This run uses the ASAP7 PDK with modified .lib files. The gates' delay, capacitance and power values were changed, so the results differ from those of the original ASAP7. The other PDK files (.lef, .gds, wire RC) are unchanged.

$ cat config.mk
export PLATFORM = asap7
export DESIGN_NAME = alarm_beeper_flat
export DESIGN_NICKNAME = d
export VERILOG_FILES = /design/src/rtl/alarm_beeper_if.sv /design/src/rtl/alarm_beeper.sv /design/src/flat_wrapper.sv
export SDC_FILE = /design/constraint.sdc
export NUM_CORES = 1
export LEC_CHECK = 0
export BUFFER_PORTS_ARGS = -buffer_cell BUFx3_ASAP7_75t_R
export CORE_ASPECT_RATIO = 0.75
export CORE_MARGIN = 3
export CORE_UTILIZATION = 60
export CORNER = WC
export CTS_CLUSTER_SIZE = 30
export DETAILED_ROUTE_END_ITERATION = 16
export PLACE_DENSITY = 0.79
export SLEW_MARGIN = 20
export SYNTH_ARGS = -nofsm -noshare
export SYNTH_HDL_FRONTEND = slang
export SYNTH_SLANG_ARGS = --single-unit
export WC_NLDM_LIB_FILES = /design/modified/asap7sc7p5t_AO_RVT_SS_nldm_211120.lib /design/modified/asap7sc7p5t_INVBUF_RVT_SS_nldm_220122.lib /design/modified/asap7sc7p5t_OA_RVT_SS_nldm_211120.lib /design/modified/asap7sc7p5t_SIMPLE_RVT_SS_nldm_211120.lib /design/modified/asap7sc7p5t_SEQ_RVT_SS_nldm_220123.lib
$ cat constraint.sdc
# times in ps, capacitances in fF
create_clock -name clk_i -period 739 [get_ports clk_i]
set_input_delay 147.8 -clock clk_i [delete_from_list [all_inputs] [get_ports clk_i]]
set_output_delay 147.8 -clock clk_i [all_outputs]
set_load 2 [all_outputs]
$ cat src/rtl/alarm_beeper_if.sv
// +----------------------------------------------------------------------+
// | alarm_beeper_if                                                      |
// | Alarm level / snooze key in, buzzer and status flags out.            |
// | Rev 1.0                                                              |
// +----------------------------------------------------------------------+
`default_nettype none

interface alarm_beeper_if;
    logic alarm_in;
    logic snooze;
    logic buzzer;
    logic ringing;
    logic snoozing;

    modport master (
        output alarm_in,
        output snooze,
        input  buzzer,
        input  ringing,
        input  snoozing
    );

    modport slave (
        input  alarm_in,
        input  snooze,
        output buzzer,
        output ringing,
        output snoozing
    );
endinterface

`default_nettype wire

$ cat src/rtl/alarm_beeper.sv
// +----------------------------------------------------------------------+
// | alarm_beeper                                                         |
// | Double-beep square-wave tone generator with optional snooze timer.   |
// | Optional feature macro: SNOOZE_EN (snooze state and frame counter).  |
// | Rev 1.0                                                              |
// +----------------------------------------------------------------------+
`default_nettype none

module alarm_beeper #(
    parameter int SLOT_CNT    = 6553600,
    parameter int TONE_HALF   = 12800,
    parameter int SNOOZE_TIME = 5,
    parameter int CNT_W       = 26
) (
    input  wire logic     clk_i,
    input  wire logic     rst_i,
    alarm_beeper_if.slave bus
);

    typedef enum logic [1:0] {
        ST_IDLE   = 2'd0,
        ST_RING   = 2'd1,
        ST_SNOOZE = 2'd2
    } state_t;

    localparam logic [CNT_W-1:0] c_SLOT_LAST = CNT_W'(SLOT_CNT - 1);
    localparam logic [CNT_W-1:0] c_TONE_LAST = CNT_W'(TONE_HALF - 1);
    localparam logic [CNT_W-1:0] c_ONE       = CNT_W'(1);

    state_t           state_q, state_d;
    logic [CNT_W-1:0] slot_cnt_q, slot_cnt_d;
    logic [CNT_W-1:0] tone_cnt_q, tone_cnt_d;
    logic [2:0]       slot_idx_q, slot_idx_d;
    logic             buzzer_q, buzzer_d;
    logic             ringing_q, ringing_d;
    logic             snoozing_q, snoozing_d;

    logic w_slot_wrap;
    logic w_tone_wrap;
    logic w_gate;
    logic w_restart;

    assign w_slot_wrap = (slot_cnt_q == c_SLOT_LAST);
    assign w_tone_wrap = (tone_cnt_q == c_TONE_LAST);
    assign w_gate      = (state_q == ST_RING) &&
                         ((slot_idx_q == 3'd0) || (slot_idx_q == 3'd2));

`ifdef SNOOZE_EN
    localparam logic [7:0] c_SNOOZE_T = 8'(SNOOZE_TIME);

    logic [7:0] frame_q, frame_d;
    logic       w_frame_wrap;
    logic       w_snooze_done;

    assign w_frame_wrap  = w_slot_wrap && (slot_idx_q == 3'd7);
    assign w_snooze_done = w_frame_wrap && ((frame_q + 8'd1) == c_SNOOZE_T);
`else
    logic unused_snooze;
    assign unused_snooze = bus.snooze;
`endif

    always_comb begin
        state_d = state_q;
        case (state_q)
            ST_IDLE: begin
                if (bus.alarm_in) state_d = ST_RING;
            end
            ST_RING: begin
                if (!bus.alarm_in) state_d = ST_IDLE;
`ifdef SNOOZE_EN
                else if (bus.snooze) state_d = ST_SNOOZE;
`endif
            end
`ifdef SNOOZE_EN
            ST_SNOOZE: begin
                if (!bus.alarm_in)      state_d = ST_IDLE;
                else if (w_snooze_done) state_d = ST_RING;
            end
`endif
            default: state_d = ST_IDLE;
        endcase
    end

    // Any state change (or idling) restarts the beep pattern at slot 0.
    always_comb begin
        w_restart  = (state_d != state_q) || (state_d == ST_IDLE);
        slot_cnt_d = slot_cnt_q;
        slot_idx_d = slot_idx_q;
        if (w_restart) begin
            slot_cnt_d = '0;
            slot_idx_d = 3'd0;
        end else if (w_slot_wrap) begin
            slot_cnt_d = '0;
            slot_idx_d = slot_idx_q + 3'd1;
        end else begin
            slot_cnt_d = slot_cnt_q + c_ONE;
        end
    end

`ifdef SNOOZE_EN
    always_comb begin
        frame_d = 8'd0;
        if ((state_q == ST_SNOOZE) && (state_d == ST_SNOOZE))
            frame_d = frame_q + {7'd0, w_frame_wrap};
    end
`endif

    // Tone runs only while gated; leaving the gate parks both at 0 so each beep starts low.
    always_comb begin
        tone_cnt_d = '0;
        buzzer_d   = 1'b0;
        if (w_gate && (state_d == ST_RING)) begin
            tone_cnt_d = w_tone_wrap ? '0 : (tone_cnt_q + c_ONE);
            buzzer_d   = buzzer_q ^ w_tone_wrap;
        end
        ringing_d  = (state_d != ST_IDLE);
`ifdef SNOOZE_EN
        snoozing_d = (state_d == ST_SNOOZE);
`else
        snoozing_d = 1'b0;
`endif
    end

    always_ff @(posedge clk_i) begin
        if (rst_i) begin
            state_q    <= ST_IDLE;
            slot_cnt_q <= '0;
            slot_idx_q <= 3'd0;
            tone_cnt_q <= '0;
            buzzer_q   <= 1'b0;
            ringing_q  <= 1'b0;
            snoozing_q <= 1'b0;
        end else begin
            state_q    <= state_d;
            slot_cnt_q <= slot_cnt_d;
            slot_idx_q <= slot_idx_d;
            tone_cnt_q <= tone_cnt_d;
            buzzer_q   <= buzzer_d;
            ringing_q  <= ringing_d;
            snoozing_q <= snoozing_d;
        end
    end

`ifdef SNOOZE_EN
    always_ff @(posedge clk_i) begin
        if (rst_i) frame_q <= 8'd0;
        else       frame_q <= frame_d;
    end
`endif

    assign bus.buzzer   = buzzer_q;
    assign bus.ringing  = ringing_q;
    assign bus.snoozing = snoozing_q;

endmodule

`default_nettype wire
$ cat src/flat_wrapper.sv
// flat-port wrapper written by rule: the top's interface ports become plain ports
module alarm_beeper_flat 
#(
    parameter int SLOT_CNT    = 6553600,
    parameter int TONE_HALF   = 12800,
    parameter int SNOOZE_TIME = 5,
    parameter int CNT_W       = 26
)
  (clk_i, rst_i, bus_alarm_in, bus_snooze, bus_buzzer, bus_ringing, bus_snoozing);
  alarm_beeper_if bus_i ();
  input  wire logic clk_i;
  input  wire logic rst_i;
  input wire logic [$bits(bus_i.alarm_in)-1:0] bus_alarm_in;
  input wire logic [$bits(bus_i.snooze)-1:0] bus_snooze;
  output wire logic [$bits(bus_i.buzzer)-1:0] bus_buzzer;
  output wire logic [$bits(bus_i.ringing)-1:0] bus_ringing;
  output wire logic [$bits(bus_i.snoozing)-1:0] bus_snoozing;
  assign bus_i.alarm_in = bus_alarm_in;
  assign bus_i.snooze = bus_snooze;
  assign bus_buzzer = bus_i.buzzer;
  assign bus_ringing = bus_i.ringing;
  assign bus_snoozing = bus_i.snoozing;
  alarm_beeper #(.SLOT_CNT(SLOT_CNT), .TONE_HALF(TONE_HALF), .SNOOZE_TIME(SNOOZE_TIME), .CNT_W(CNT_W)) u_core (.clk_i(clk_i), .rst_i(rst_i), .bus(bus_i));
endmodule
$ cat asap7_excerpts/config.mk
# Excerpt of asap7/config.mk
# A value set with ?= is a default, which the design's own settings replace.
export DONT_USE_CELLS          = *x1p*_ASAP7* *xp*_ASAP7*
export DONT_USE_CELLS          += SDF* ICG*
export MIN_ROUTING_LAYER       ?= M2
export MIN_CLK_ROUTING_LAYER   ?= M4
export MAX_ROUTING_LAYER       ?= M7
$ cat asap7_excerpts/tech.lef
# Excerpt of asap7/lef/asap7_tech_1x_201209.lef
LAYER M1
  TYPE ROUTING ;
  DIRECTION VERTICAL ;
  PITCH 0.036 ;
  WIDTH 0.018 ;
END M1
LAYER M2
  TYPE ROUTING ;
  DIRECTION HORIZONTAL ;
  WIDTH 0.018 ;
  PITCH 0.045 0.036 ;
END M2
LAYER M3
  TYPE ROUTING ;
  DIRECTION VERTICAL ;
  PITCH 0.036 ;
  WIDTH 0.018 ;
END M3
LAYER M4
  TYPE ROUTING ;
  DIRECTION HORIZONTAL ;
  PITCH 0.048 ;
  WIDTH 0.024 ;
END M4
LAYER M5
  TYPE ROUTING ;
  DIRECTION VERTICAL ;
  PITCH 0.048 ;
  WIDTH 0.024 ;
END M5
LAYER M6
  TYPE ROUTING ;
  DIRECTION HORIZONTAL ;
  PITCH 0.064 ;
  WIDTH 0.032 ;
END M6
LAYER M7
  TYPE ROUTING ;
  DIRECTION VERTICAL ;
  PITCH 0.064 ;
  WIDTH 0.032 ;
  TYPE ROUTING ;
  DIRECTION VERTICAL ;
END M7
# Excerpt of asap7/lef/asap7sc7p5t_28_R_1x_220121a.lef
SITE asap7sc7p5t
  CLASS CORE ;
  SIZE 0.054 BY 0.270 ;
END asap7sc7p5t
$ cat asap7_excerpts/setRC.tcl
# Excerpt of asap7/setRC.tcl
# kohm/um and fF/um, for estimates until the routed wires are extracted.
set_layer_rc -layer M2 -resistance 4.62311E-02 -capacitance 1.84542E-01
set_layer_rc -layer M3 -resistance 3.63251E-02 -capacitance 1.53955E-01
set_layer_rc -layer M4 -resistance 2.03083E-02 -capacitance 1.89434E-01
set_layer_rc -layer M5 -resistance 1.93005E-02 -capacitance 1.71593E-01
set_layer_rc -layer M6 -resistance 1.18619E-02 -capacitance 1.76146E-01
set_layer_rc -layer M7 -resistance 1.25311E-02 -capacitance 1.47030E-01
set_wire_rc -signal -resistance 3.23151E-02 -capacitance 1.73323E-01
set_wire_rc -clock -resistance 5.13971E-02 -capacitance 1.44549E-01
$ cat asap7_excerpts/modified/cells.lib
/* modified .lib (not the original values) */
/* An excerpt, not the whole library; the values are the modified ones that the flow read. Cells:
   for some kinds of gate, the type with the most instances after synthesis (run 1). Some cells of
   the worst setup path after synthesis (run 1) are included. Delay tables are given for some arcs
   of that path, cut to the rows and columns near its slews and loads. Of an arc's conditions, only
   those that set its delay on the path are kept. Further tables are examples, with their first few
   index points only. Units and nominal conditions, the same in each file, are given once. Other
   cells, attributes and tables are omitted. */
/* /design/modified/asap7sc7p5t_AO_RVT_SS_nldm_211120.lib (modified) */
library (asap7sc7p5t_AO_RVT_SS_nldm_211120) {
  delay_model : table_lookup;
  capacitive_load_unit (1,ff);
  leakage_power_unit : "1pW";
  time_unit : "1ps";
  voltage_unit : "1V";
  nom_voltage : 0.63;
  lu_table_template (delay_template_7x7_x1) {
    variable_1 : input_net_transition;
    variable_2 : total_output_net_capacitance;
  }
  cell (AOI21x1_ASAP7_75t_R) {
    area : 0.11664;
    leakage_power () {
      value : 1664.07;
    }
    pin (Y) {
      direction : output;
      function : "(!A1 * !B) + (!A2 * !B)";
      max_capacitance : 23.04;
      timing () {
        related_pin : "A1";
        timing_sense : negative_unate;
        timing_type : combinational;
        cell_rise (delay_template_7x7_x1) {
          index_1 ("5, 10, 20");
          index_2 ("0.36, 0.72");
          values ( \
            "10.5992, 12.7624", \
            "11.6454, 13.8244", \
            "13.6254, 15.9108" \
          );
        }
      }
    }
    pin (A1) {
      direction : input;
      capacitance : 0.802971;
    }
    pin (A2) {
      direction : input;
      capacitance : 0.690575;
    }
    pin (B) {
      direction : input;
      capacitance : 0.831753;
    }
  }
}
/* /design/modified/asap7sc7p5t_INVBUF_RVT_SS_nldm_220122.lib (modified) */
library (asap7sc7p5t_INVBUF_RVT_SS_nldm_211120) {
  lu_table_template (delay_template_7x7_x1) {
    variable_1 : input_net_transition;
    variable_2 : total_output_net_capacitance;
  }
  cell (BUFx2_ASAP7_75t_R) {
    area : 0.0729;
    leakage_power () {
      value : 2545.97;
    }
    pin (Y) {
      direction : output;
      function : "A";
      max_capacitance : 92.16;
      timing () {
        related_pin : "A";
        timing_sense : positive_unate;
        timing_type : combinational;
        cell_rise (delay_template_7x7_x1) {
          index_1 ("5, 10");
          index_2 ("1.44, 2.88");
          values ( \
            "13.1798, 16.0406", \
            "14.2043, 17.0778" \
          );
        }
      }
    }
    pin (A) {
      direction : input;
      capacitance : 0.430525;
    }
  }
  cell (INVx1_ASAP7_75t_R) {
    area : 0.04374;
    leakage_power () {
      value : 926.377;
    }
    pin (Y) {
      direction : output;
      function : "!A";
      max_capacitance : 46.08;
      timing () {
        related_pin : "A";
        timing_sense : negative_unate;
        timing_type : combinational;
        cell_rise (delay_template_7x7_x1) {
          index_1 ("5, 10");
          index_2 ("0.72, 1.44");
          values ( \
            "8.2469, 12.1373", \
            "9.71556, 13.6328" \
          );
        }
      }
    }
    pin (A) {
      direction : input;
      capacitance : 0.4688;
    }
  }
}
/* /design/modified/asap7sc7p5t_OA_RVT_SS_nldm_211120.lib (modified) */
library (asap7sc7p5t_OA_RVT_SS_nldm_211120) {
  lu_table_template (delay_template_7x7_x1) {
    variable_1 : input_net_transition;
    variable_2 : total_output_net_capacitance;
  }
  cell (OA211x2_ASAP7_75t_R) {
    area : 0.11664;
    pin (Y) {
      direction : output;
      function : "(A1 * B * C) + (A2 * B * C)";
      max_capacitance : 92.16;
      timing () {
        related_pin : "B";
        timing_sense : positive_unate;
        timing_type : combinational;
        when : "(A1 * !A2 * C)";
        cell_rise (delay_template_7x7_x1) {
          index_1 ("5, 10, 20, 40");
          index_2 ("1.44, 2.88, 5.76");
          values ( \
            "22.9278, 26.7599, 33.2172", \
            "23.7528, 27.601, 34.0522", \
            "25.3119, 29.1562, 35.6046", \
            "28.3701, 32.2026, 38.6452" \
          );
        }
      }
    }
    pin (A1) {
      direction : input;
      capacitance : 0.37559;
    }
    pin (A2) {
      direction : input;
      capacitance : 0.399564;
    }
    pin (B) {
      direction : input;
      capacitance : 0.302902;
    }
    pin (C) {
      direction : input;
      capacitance : 0.311379;
    }
  }
  cell (OAI21x1_ASAP7_75t_R) {
    area : 0.11664;
    leakage_power () {
      value : 1928.3;
    }
    pin (Y) {
      direction : output;
      function : "(!A1 * !A2) + (!B)";
      max_capacitance : 46.08;
    }
    pin (A1) {
      direction : input;
      capacitance : 0.853439;
    }
    pin (A2) {
      direction : input;
      capacitance : 0.725725;
    }
    pin (B) {
      direction : input;
      capacitance : 0.969075;
    }
  }
}
/* /design/modified/asap7sc7p5t_SIMPLE_RVT_SS_nldm_211120.lib (modified) */
library (asap7sc7p5t_SIMPLE_RVT_SS_nldm_211120) {
  lu_table_template (delay_template_7x7_x1) {
    variable_1 : input_net_transition;
    variable_2 : total_output_net_capacitance;
  }
  power_lut_template (power_template_7x7_x1) {
    variable_1 : input_transition_time;
    variable_2 : total_output_net_capacitance;
  }
  cell (AND3x1_ASAP7_75t_R) {
    area : 0.08748;
    leakage_power () {
      value : 2005.37;
    }
    pin (Y) {
      direction : output;
      function : "(A * B * C)";
      max_capacitance : 46.08;
      timing () {
        related_pin : "A";
        timing_sense : positive_unate;
        timing_type : combinational;
        cell_rise (delay_template_7x7_x1) {
          index_1 ("5, 10");
          index_2 ("0.72, 1.44, 2.88");
          values ( \
            "16.8288, 19.8902, 25.2012", \
            "17.464, 20.5073, 25.8336" \
          );
        }
      }
      internal_power () {
        related_pin : "C";
        rise_power (power_template_7x7_x1) {
          index_1 ("5, 10, 20");
          index_2 ("0.72, 1.44");
          values ( \
            "0.0710785, 0.0737198", \
            "0.0693822, 0.0719648", \
            "0.0670193, 0.0694384" \
          );
        }
      }
    }
    pin (A) {
      direction : input;
      capacitance : 0.504775;
    }
    pin (B) {
      direction : input;
      capacitance : 0.470242;
    }
    pin (C) {
      direction : input;
      capacitance : 0.469516;
    }
  }
  cell (NAND2x1_ASAP7_75t_R) {
    area : 0.08748;
    leakage_power () {
      value : 1019.9;
    }
    pin (Y) {
      direction : output;
      function : "(!A) + (!B)";
      max_capacitance : 46.08;
      timing () {
        related_pin : "B";
        timing_sense : negative_unate;
        timing_type : combinational;
        cell_rise (delay_template_7x7_x1) {
          index_1 ("20, 40");
          index_2 ("0.72, 1.44");
          values ( \
            "14.0384, 17.8558", \
            "18.4844, 23.5102" \
          );
        }
      }
    }
    pin (A) {
      direction : input;
      capacitance : 0.712172;
    }
    pin (B) {
      direction : input;
      capacitance : 0.711822;
    }
  }
  cell (NOR2x1_ASAP7_75t_R) {
    area : 0.08748;
    leakage_power () {
      value : 1663.61;
    }
    pin (Y) {
      direction : output;
      function : "(!A * !B)";
      max_capacitance : 46.08;
      timing () {
        related_pin : "A";
        timing_sense : negative_unate;
        timing_type : combinational;
        cell_rise (delay_template_7x7_x1) {
          index_1 ("5, 10");
          index_2 ("0.72, 1.44");
          values ( \
            "12.1319, 16.1775", \
            "13.5518, 17.6274" \
          );
        }
      }
    }
    pin (A) {
      direction : input;
      capacitance : 0.695752;
    }
    pin (B) {
      direction : input;
      capacitance : 0.707184;
    }
  }
  cell (OR3x1_ASAP7_75t_R) {
    area : 0.08748;
    leakage_power () {
      value : 781.131;
    }
    pin (Y) {
      direction : output;
      function : "(A) + (B) + (C)";
      max_capacitance : 46.08;
      internal_power () {
        related_pin : "C";
        rise_power (power_template_7x7_x1) {
          index_1 ("5, 10");
          index_2 ("0.72, 1.44");
          values ( \
            "0.0535486, 0.0554693", \
            "0.0524783, 0.0543996" \
          );
        }
      }
    }
    pin (A) {
      direction : input;
      capacitance : 0.505245;
    }
    pin (B) {
      direction : input;
      capacitance : 0.470031;
    }
    pin (C) {
      direction : input;
      capacitance : 0.47051;
    }
  }
  cell (OR4x1_ASAP7_75t_R) {
    area : 0.10206;
    pin (Y) {
      direction : output;
      function : "(A) + (B) + (C) + (D)";
      max_capacitance : 46.08;
      timing () {
        related_pin : "B";
        timing_sense : positive_unate;
        timing_type : combinational;
        cell_fall (delay_template_7x7_x1) {
          index_1 ("20, 40");
          index_2 ("1.44, 2.88");
          values ( \
            "48.8048, 56.6739", \
            "51.9156, 59.8035" \
          );
        }
      }
    }
    pin (A) {
      direction : input;
      capacitance : 0.509669;
    }
    pin (B) {
      direction : input;
      capacitance : 0.46909;
    }
    pin (C) {
      direction : input;
      capacitance : 0.465385;
    }
    pin (D) {
      direction : input;
      capacitance : 0.48295;
    }
  }
  cell (TIELOx1_ASAP7_75t_R) {
    area : 0.04374;
    leakage_power () {
      value : 1.94845;
    }
    pin (L) {
      direction : output;
      function : "0";
    }
  }
  cell (XOR2x2_ASAP7_75t_R) {
    area : 0.16038;
    leakage_power () {
      value : 3851.09;
    }
    pin (Y) {
      direction : output;
      function : "(A * !B) + (!A * B)";
      max_capacitance : 92.16;
      timing () {
        related_pin : "A";
        timing_sense : positive_unate;
        timing_type : combinational;
        when : "!B";
        cell_rise (delay_template_7x7_x1) {
          index_1 ("5, 10");
          index_2 ("1.44, 2.88, 5.76");
          values ( \
            "19.114, 22.6469, 28.7341", \
            "19.9568, 23.4822, 29.5651" \
          );
        }
      }
    }
    pin (A) {
      direction : input;
      capacitance : 0.567661;
    }
    pin (B) {
      direction : input;
      capacitance : 0.603775;
    }
  }
}
/* /design/modified/asap7sc7p5t_SEQ_RVT_SS_nldm_220123.lib (modified) */
library (asap7sc7p5t_SEQ_RVT_SS_nldm_220123) {
  lu_table_template (delay_template_7x7) {
    variable_1 : input_net_transition;
    variable_2 : total_output_net_capacitance;
  }
  power_lut_template (passive_power_template_7x1) {
    variable_1 : input_transition_time;
  }
  cell (DFFHQNx1_ASAP7_75t_R) {
    area : 0.2916;
    leakage_power () {
      value : 1983.39;
    }
    pin (QN) {
      direction : output;
      function : "IQN";
      max_capacitance : 46.08;
      timing () {
        related_pin : "CLK";
        timing_sense : non_unate;
        timing_type : rising_edge;
        cell_fall (delay_template_7x7) {
          index_1 ("5, 10");
          index_2 ("1.44, 2.88, 5.76");
          values ( \
            "48.6684, 56.9075, 68.9025", \
            "49.8079, 58.0552, 70.0535" \
          );
        }
      }
    }
    pin (CLK) {
      direction : input;
      capacitance : 0.451104;
      internal_power () {
        when : "(!D * !QN)";
        fall_power (passive_power_template_7x1) {
          index_1 ("5, 10, 20");
          values ( \
            "0.248216, 0.247059, 0.244806" \
          );
        }
      }
    }
    pin (D) {
      direction : input;
      capacitance : 0.529973;
    }
    ff (IQN,IQNN) {
      clocked_on : "CLK";
      next_state : "!D";
    }
  }
}
The following results are with the modified .lib, not the original.
# Word level (Yosys, flattened, before mapping)
# Index checks and enable logic that the tools add are counted.
# totals
reg_bits,59
inputBits,4
elab_cells,32
# classes
n_addsub,3
eq_ne,6
mux,3
bitwise,2
reduce_logical,12
# op_table
operator,n
26-bit by 1-bit adder with 26-bit output (second input constant),2
26-bit by 14-bit == test with 1-bit output (second input constant),1
26-bit by 23-bit == test with 1-bit output (second input constant),1
3-bit OR reduction,2
2-bit by 1-bit == test with 1-bit output (second input constant),2
2-bit zero test,2
2-bit 2-to-1 mux,2
2-bit case mux with 2 select lines,1
2-bit OR reduction,2
3-bit by 1-bit adder with 3-bit output (second input constant),1
3-bit by 2-bit == test with 1-bit output (second input constant),1
3-bit zero test,1
1-bit logical AND,2
1-bit logical OR,2
2-bit != test,1
2-bit nonzero test,1
1-bit NOT,1
1-bit XOR,1

# Longest topological paths before layout
# Gate-level depths: netlist (run 1).
# depth
depth_word,6
ltp_mapped,8
mapped_depth_nobuf,5

# Worst setup path after synthesis (run 1)
# Ideal clock, no wire load.
# synth_timing
path_type,flip-flop to flip-flop
from,reg u_core.slot_cnt_q[2]
to,reg u_core.slot_cnt_q[23]
setup_ps,16.5
t_arrival_ps,277.7
setup_slack_ps,444.7
stages_incl_launch_ff,7
period_less_slack_ps,294.3
cell_sequence,DFFHQNx1 OR5x1 OR4x1 OR3x1 NAND2x1 OA211x2 BUFx2
# synth_between
elab_chain_cells,2
word_cells_on_any_way,3
cone_classes,add/sub: 1; eq/ne: 1; reduce/logical: 1
# synth_lines
item,line,source
from (decl),alarm_beeper.sv:31,"logic [CNT_W-1:0] slot_cnt_q, slot_cnt_d;"
from (signal assigned),alarm_beeper.sv:135,slot_cnt_q <= slot_cnt_d;
"parallel branches: the longest is 2 deep, another holds 26-bit by 1-bit adder with 26-bit output",--,
# Parallel ways; which one is timed is not known.
# A chain may end at the register's enable or synchronous reset.

# Worst setup path in the final report (run 1)
# layout_timing
from,reg u_core.slot_cnt_q[1]
to,reg u_core.slot_cnt_q[22]
# The elaborated chain is that of the path after synthesis.

# Use of the excerpt's cells after synthesis (run 1)
# synth_cells_by_type
cell_type,n,area_um2
DFFHQNx1,57,16.621
AND3x1,31,2.712
OR3x1,30,2.624
NAND2x1,29,2.537
OAI21x1,12,1.400
OR4x1,12,1.225
XOR2x2,10,1.604
BUFx2,9,0.656
INVx1,9,0.394
OA211x2,6,0.700
NOR2x1,3,0.262
AOI21x1,1,0.117
TIELOx1,1,0.044
types not in the excerpt (12),59,6.313
total,269,37.208

# Cell delays on the worst setup path before layout (run 1)
# Ideal clock, no wire load.
# synth_launch
path_type,flip-flop to flip-flop
launch_clk_at_ps,0.0
# synth_path_arcs
cell_type,pins,edges,input_transition_ps,fanout,load_fF,cell_delay_ps,out_arrival_ps
DFFHQNx1,CLK->QN,rise->fall,0.0,3,1.84,49.8,49.8
OR5x1,C->Y,fall->fall,27.9,6,3.07,70.9,120.7
OR4x1,B->Y,fall->fall,39.6,5,2.60,58.2,178.9
OR3x1,B->Y,fall->fall,32.3,5,3.13,50.1,229.0
NAND2x1,B->Y,fall->rise,32.9,1,0.30,14.2,243.2
OA211x2,B->Y,rise->rise,17.6,1,0.43,22.2,265.5
BUFx2,A->Y,rise->rise,9.3,1,0.53,12.3,277.7
# synth_path_end
t_arrival_ps,277.7
required_time_ps,722.5
setup_slack_ps,444.7

The following results are with the modified .lib, not the original.
==> key figures, run 1 <==
Timing
  – Final worst setup slack: 406 ps
  – Final TNS setup: 0 ps
  – Skew final: between 4 and 5 ps
  – Max Fclk: ~3000 MHz
  – Fin. max-slew vios: 0
  – Final Critical Period: between 300 and 400 ps
  – RSZ-0062 raised after global routing: false
  – Slew @ Worst Pin: around 93 ps
  – Rel. slew slack: 0.711
  – Period utilisation layout: 0.450
  – Final setup fails: 0
  – Fin. Hold Viols: 0

Finish
  – Post-layout util: 0.662
  – Antenna cells: 0
  – Area delta synth->final: 3.96%
  – Layout net count: ~270
  – Layout cell share with drive strength beyond 1: 0.277
  – Post-route non-filler standard cell count: approximately 320
  – Design area: 38.7 sq um

Clock network
  – Root Buffer: BUFx2
  – CTS Buffer Depth: 2
  – TritonCTS Sinks: 57
  – Number of buffers created by CTS: 9
  – Cts hold-fix bufs: 0
  – # Post-CTS Setup Buffers: 0
  – CTS tree: done
  – Reg clk slew, reported paths: about 23 ps
  – Worst-Skew Late Latency: 45 ps
  – H-tree depth: 3
  – Post_cts resized: 0

Global route
  – Number of global-route vias before repair: 1955
  – Total GRT Usage: 0.0338
  – Pin count of the biggest net entering global routing: 26
  – Global route overflow: 0
  – First-pass GRT wire length: ~860 um

Route
  – DR WL M4: roughly 32 um
  – Drt first pass iters: 3
  – Vias: between 2000 and 2500
  – M2 wire length: about 250 um
  – Drt total wl: 511 um
  – Routed len/inst: 1.59 um
  – M3 WL: between 200 and 250 um
  – DRC violations left: 0
  – Remaining antenna violation count after routing: 0
  – Vias per std cell: between 6 and 7
  – DRT iter0 DRCs: just over 60

Placed design
  – DP Worst Slack: 406 ps
  – DP Area: about 38 sq um
  – Dpl cells: slightly above 300
  – Port bufs: 4
  – GP Congestion: ~0.53
  – Post-DP HPWL: 359 um

Worst setup path
  – Crit path DAT: 364 ps
  – Setup CP Type: register to register
  – Critical-path maximum fanout: 12
  – CP startpoint kind: register
  – Crit Reg-Reg Endpoint: u_core.slot_cnt_q[22]
  – R2r startpoint: u_core.slot_cnt_q[1]
  – Kind of end point of the critical path: register
  – Worst r2r path cells: 5
  – R2R setup slack: 406 ps
  – Critical Path RT: approximately 770 ps

Pwr
  – Max rail drop VDD: approximately 0.56 mV
  – Lkg Pwr: 457 nW
  – PD cells: 1940 nW/um^2

Logic synthesis
  – Synth top area share: 0.447
  – Synth unique cells: 25
  – Syn Std Cell Area: roughly 37 sq um
  – Synth warn: 1
  – Most used DFF post-synth: DFFHQNx1
  – Syn Area/Cell: between 0.1 and 0.15 sq um
  – Syn Inst Count: approximately 270
  – Yosys reg bits: 57
  – Synth top cells by count: 57 x DFFHQNx1, 31 x AND3x1, 30 x OR3x1
  – Ys async rst share: 0
  – Register area share after synthesis: 0.447
  – Synth area leaders: DFFHQNx1 45%, AND3x1 7.3%, OR3x1 7.1%
  – Most numerous cell in the Yosys netlist: DFFHQNx1
  – Synth area leader: DFFHQNx1
  – Synthesized Nets: around 270

Floorplanning
  – Die width: 15.1 um
  – Die ar.: ~190 sq um
  – Std cell rows: 24
  – Die height: 12.8 um
  – Core Area: approximately 60 sq um
  – Initial core utilization: 0.637
  – I/O Pins: 7

Min path
  – Hold Crit Class: register to register
  – Hold Path Cell Cnt: 1
  – WHS Endpoint: u_core.bus.buzzer
  – Hold_sp: u_core.slot_idx_q[2]

Status
  – Status: finished, final reports clean

Run
  – Max Cap Viol: 0
[registers in the layout, summed over array words and instances (netlist names)]
register,flops
u_core.bus.buzzer,1
u_core.slot_cnt_q,26
u_core.slot_idx_q,3
u_core.state_q,1
u_core.tone_cnt_q,26
[cell families after synthesis]
family,after synthesis,synth area share
flip-flops,57,0.447
AO/OA/AOI/OAI,22,0.0709
buffers and inverters,24,0.0486
AND/OR/NAND/NOR,150,0.368
other,1,0.00118
XOR/XNOR,15,0.0647
[how the worst max path moves through the flow]
stage | start | to | slack [ps] | depth (start not counted)
after floorplan | u_core.slot_cnt_q[2] | u_core.slot_cnt_q[23] | 445 | 6
after CTS | u_core.slot_cnt_q[1] | u_core.slot_cnt_q[22] | 406 | 5
after detailed placement | u_core.slot_cnt_q[2] | u_core.slot_cnt_q[22] | 406 | 5
final | u_core.slot_cnt_q[1] | u_core.slot_cnt_q[22] | 406 | 5
after global routing | u_core.slot_cnt_q[1] | u_core.slot_cnt_q[22] | 396 | 5
after global placement | u_core.slot_cnt_q[1] | u_core.slot_cnt_q[22] | 408 | 5
[cells in the final DEF (no fill, tap or decap)]
cell type / synthesis / routed
OR5x1: 7 / 7
BUFx2: 9 / 9
OR3x1: 30 / 30
AND2x2: 17 / 17
OA211x2: 6 / 6
INVx1: 9 / 9
AOI21x1: 1 / 1
NOR3x1: 1 / 1
AND3x1: 31 / 31
INVx2: 0 / 4
OA21x2: 2 / 2
BUFx3: 2 / 4
OA31x2: 1 / 1
OAI21x1: 12 / 12
OR4x1: 12 / 12
NOR2x1: 3 / 3
AND5x1: 1 / 1
TIELOx1: 1 / 1
XNOR2x2: 5 / 5
AND4x1: 4 / 4
BUFx4: 0 / 1
OR2x2: 14 / 14
NAND2x1: 29 / 29
DFFHQNx1: 57 / 57
XOR2x2: 10 / 10
AND4x2: 1 / 1
INVx3: 0 / 2
[final cells by class]
cell class                 instances  area, sq um
tap                               48         1.40
timing repair buffer               4        0.350
tie                                1       0.0437
clock buffer                      10        0.758
sequential                        57         16.6
inverter                           9        0.394
multi-input combinational        187         18.7
fill                             310         19.8
clock inverter                     6        0.379
[power by group]
| part | internal [mW] | total (mW) | switching [mW] |
|---|---|---|---|
| combinational | 0.000397 | 0.00150 | 0.000755 |
| clock | 0.00863 | 0.0337 | 0.0251 |
| sequential | 0.0397 | 0.0399 | 0.000108 |
| total | 0.0487 | 0.0751 | 0.0259 |
[metrics by stage]
step                total power [mW]  hold WS (ps)
floorplan                     0.0426          50.3
global placement              0.0427          52.6
detailed placement            0.0427          52.9
CTS                           0.0756          50.7
global route                  0.0780          51.4
finish                        0.0751          51.1
[per-layer routing]
metal / part of all wire / global-route usage
M3: 0.43 / 0.0527
M6: 0 / 0
M5: 0.018 / 0.00937
M2: 0.49 / 0.0827
M4: 0.063 / 0.0213
M7: 0 / 0
[worst max-delay path, stage by stage, from the launching register on]
cell and delay (ps):
DFFHQNx1 60, OR5x1 71, OR3x1 69, OR3x1 57, OR3x1 43, AOI21x1 16
(Power assumes the default switching activity.)
==> inputs of run 2 (changes only) <==
--- a/config.mk
+++ b/config.mk
@@ -5,6 +5,7 @@
 export SDC_FILE = /design/constraint.sdc
 export NUM_CORES = 1
 export LEC_CHECK = 0
+export ABC_AREA = 1
 export BUFFER_PORTS_ARGS = -buffer_cell BUFx3_ASAP7_75t_R
 export CORE_ASPECT_RATIO = 0.75
 export CORE_MARGIN = 3
==> constraint.sdc (replaced) <==
# times in ps, capacitances in fF
create_clock -name clk_i -period 320 [get_ports clk_i]
set_input_delay 64 -clock clk_i [delete_from_list [all_inputs] [get_ports clk_i]]
set_output_delay 64 -clock clk_i [all_outputs]
set_load 2 [all_outputs]
The following results are with the modified .lib, not the original.
==> run 2 against run 1 <==
Compared with the run above: synthesized cell count grew 48%; sequential power is 130% higher; sequential share of layout area fell by 12 points; final cell count grew 46%; routed wire length rose by 41%; cell area rose by 38%; die area up 20%; combinational power grew to 3.1 times the previous value; non-clock buffer count rose by 2; first-iteration DRC count decreased by 37%; worst hold slack worse by 18 ps; critical path type unchanged.
==> key figures, run 2 <==
Status
  – Status: finished, final reports clean

Min path
  – Hold Crit Class: input pin to register

Pwr
  – Seq pwr share: 0.502
  – Comb pwr share: 0.025
  – Sw power: just over 0.06 mW
  – Max rail drop VDD: about 2.0 mV
  – Int Power: 0.121 mW
  – PD cells: 3430 nW/um^2
  – Lkg Pwr: between 800 and 900 nW
  – Clock Power Share: 0.473
  – Switching Share: 0.333

Finish
  – Area taken by multi-input logic gates: between 30 and 40 sq um
  – Commonest non-fill, non-tap cell in the layout: AND2x2
  – Storage cell area: 16.6 sq um
  – Layout net count: ~400
  – # fillers: around 420
  – Largest regs: u_core.slot_cnt_q (26), u_core.tone_cnt_q (26), u_core.slot_idx_q (3)
  – Post-route non-filler standard cell count: ~470
  – Commonest non-fill, non-tap cells in the layout: 76 x AND2x2, 57 x DFFHQNx1, 53 x NOR2x1
  – Antenna cells: 0
  – Area delta synth->final: 5.40%
  – Layout cell share with drive strength beyond 1: 0.390

Floorplanning
  – Initial core utilization: 0.634
  – Die height: between 10 and 15 um
  – Std cell rows: 28
  – Core Area: approximately 80 sq um
  – Die ar.: approximately 230 sq um
  – I/O Pins: 7
  – Die width: 16.6 um

Worst setup path
  – Critical path's slowest cell: DFFHQNx1
  – Kind of end point of the critical path: register
  – CP startpoint kind: register
  – Setup CP Type: register to register
  – Critical-path cell list: NOR2x2 -> AND2x4 -> AND2x4 -> NAND2x2 -> OAI21x1 -> INVx2 -> BUFx6f -> AND3x4
  – Slowest cell delay on critical path: between 60 and 70 ps
  – Critical Path Most Common Cell: AND2x4
  – Crit path DAT: 286 ps
  – Critical Path RT: 354 ps
  – Critical-path maximum fanout: 14

Route
  – Remaining antenna violation count after routing: 0
  – M3 WL: approximately 290 um
  – DRT iter0 DRCs: 39
  – DR WL M4: approximately 59 um
  – Routed len/inst: between 1.5 and 2 um
  – Vias per std cell: between 6 and 7
  – M2 wire length: between 300 and 400 um
  – Drt total wl: ~720 um
  – DRC violations left: 0
  – Vias: 2863
  – Drt first pass iters: 3

Logic synthesis
  – Synthesized Nets: around 400
  – Synth top cells by count: 76 x AND2x2, 57 x DFFHQNx1, 53 x NOR2x1
  – Synth unique cells: 27
  – Syn Inst Count: 397
  – Ys async rst share: 0
  – Most used DFF post-synth: DFFHQNx1
  – Syn Std Cell Area: 50.8 sq um
  – XOR/XNOR share of the synthesized area: 0.0632
  – Synth area leaders: DFFHQNx1 33%, AND2x2 13%, NOR2x1 9.1%
  – Syn Area/Cell: 0.128 sq um
  – Register area share after synthesis: 0.327
  – Yosys reg bits: 57
  – Synth area leader: DFFHQNx1
  – Compound-Gate Fraction of Synth Area: 0.0669
  – Synth warn: 1
  – Synth top area share: 0.327
  – Largest family of logic cells by synthesized area: simple AND/OR/NAND/NOR gates
  – Area share of fa/ha/maj cells after synthesis: 0
  – Simple-gate share of the synthesized area: 0.486
  – Most numerous cell in the Yosys netlist: AND2x2

Timing
  – Fin. Hold Viols: 0
  – Max Fclk: ~4000 MHz
  – Fin. max-slew vios: 0
  – Rel. slew slack: 0.829
  – Period utilisation layout: 0.789
  – Final setup fails: 0
  – Final Critical Period: between 200 and 300 ps
  – RSZ-0062 raised after global routing: false
  – Slew @ Worst Pin: ~55 ps
  – Final TNS setup: 0 ps
  – Skew final: roughly 4 ps

Clock network
  – CTS tree: done
  – Cts hold-fix bufs: 0
  – Number of buffers created by CTS: 9
  – TritonCTS Sinks: 57
  – CTS Buffer Depth: 2
  – H-tree depth: 3
  – Worst-Skew Late Latency: 45 ps
  – # Post-CTS Setup Buffers: 0
  – Root Buffer: BUFx2
  – Reg clk slew, reported paths: 24 ps
  – Post_cts resized: 0

Global route
  – Pin count of the biggest net entering global routing: 15
  – First-pass GRT wire length: 1.26 mm
  – Global route overflow: 0
  – Number of global-route vias before repair: 2815
  – Total GRT Usage: 0.0402

Placed design
  – Port bufs: 4
  – GP Congestion: ~0.56
  – Dpl cells: 453
  – Post-DP HPWL: about 570 um

Run
  – Max Cap Viol: 0
[run 2: cell types whose count changed in the layout (fill, tap and decap cells not counted), sizes merged, moves of 4 or more]
cell and delta:
AND2 +72, NOR2 +53, INV +32, OR3 -30, AND3 +22, OR2 -13
OR4 -12, OAI21 +7, OR5 -7, AOI21 +5, NAND2 +5, OA211 -5
BUF +4, XNOR2 +4
[run 2: cells by family after synthesis]
kind of cell              after synthesis
and+or+nand+nor                       240
DFF                                    57
buffers and inverters                  49
AOI/OAI and AO/OA                      30
xor gates and xnor gates               20
other                                   1
[run 2: path summary, 6_finish.rpt]
check | from | end | slack [ps] | depth (start not counted)
min | bus_alarm_in | u_core.state_q[0] | 33 | 2
min reg2reg | u_core.slot_idx_q[1] | u_core.slot_idx_q[1] | 58 | 2
max reg2reg | u_core.tone_cnt_q[0] | u_core.tone_cnt_q[12] | 68 | 8
max | u_core.tone_cnt_q[0] | u_core.tone_cnt_q[12] | 68 | 8
[run 2: power groups by stage]
stage | clock, mW | combinational (mW) | sequential (mW)
floorplan | 0 | 0.00428 | 0.0951
global placement | 0 | 0.00461 | 0.0951
detailed placement | 0 | 0.00466 | 0.0951
CTS | 0.0893 | 0.00467 | 0.0921
global route | 0.0945 | 0.00490 | 0.0920
finish | 0.0867 | 0.00462 | 0.0921
[run 2: per-stage QoR]
stage | cell area (sq um) | utilization | setup WS (ps) | hold slack, ps | power [mW]
2_1_floorplan | 50.8 | - | 106 | 56.2 | 0.0994
3_3_place_gp | 52.1 | 0.651 | 55.7 | 57.4 | 0.0997
6_report | 53.5 | 0.669 | 67.6 | 32.7 | 0.183
5_1_grt | 53.5 | 0.669 | 57.0 | 26.9 | 0.191
4_1_cts | 53.5 | 0.669 | 67.1 | 30.0 | 0.186
3_5_place_dp | 52.1 | 0.651 | 54.2 | 58.3 | 0.0998
[run 2: layer usage]
metal  vias up  track usage  share of wire
M1        1258            -              -
M2        1508        0.104           0.51
M3          86       0.0663           0.40
M4          11       0.0167          0.082
M5           0      0.00826          0.011
M6           0            0              0
M7           -            0              0
[run 2: worst max-delay path: cells and delay by family (launching register included)]
kind	cells	cell delay, ps
and+or+nand+nor	5	94
buffers and inverters	2	59
AOI/OAI and AO/OA	1	20
DFF	1	62
[run 2: final cells by class]
type                            count  share of cell area
Sequential cell                    57               0.311
Clock inverter                      4             0.00463
Multi-Input combinational cell    290               0.584
Tie cell                            1            0.000818
Timing Repair Buffer                6              0.0109
Inverter                           43              0.0371
Clock buffer                       12              0.0210
Tap cell                           56              0.0305
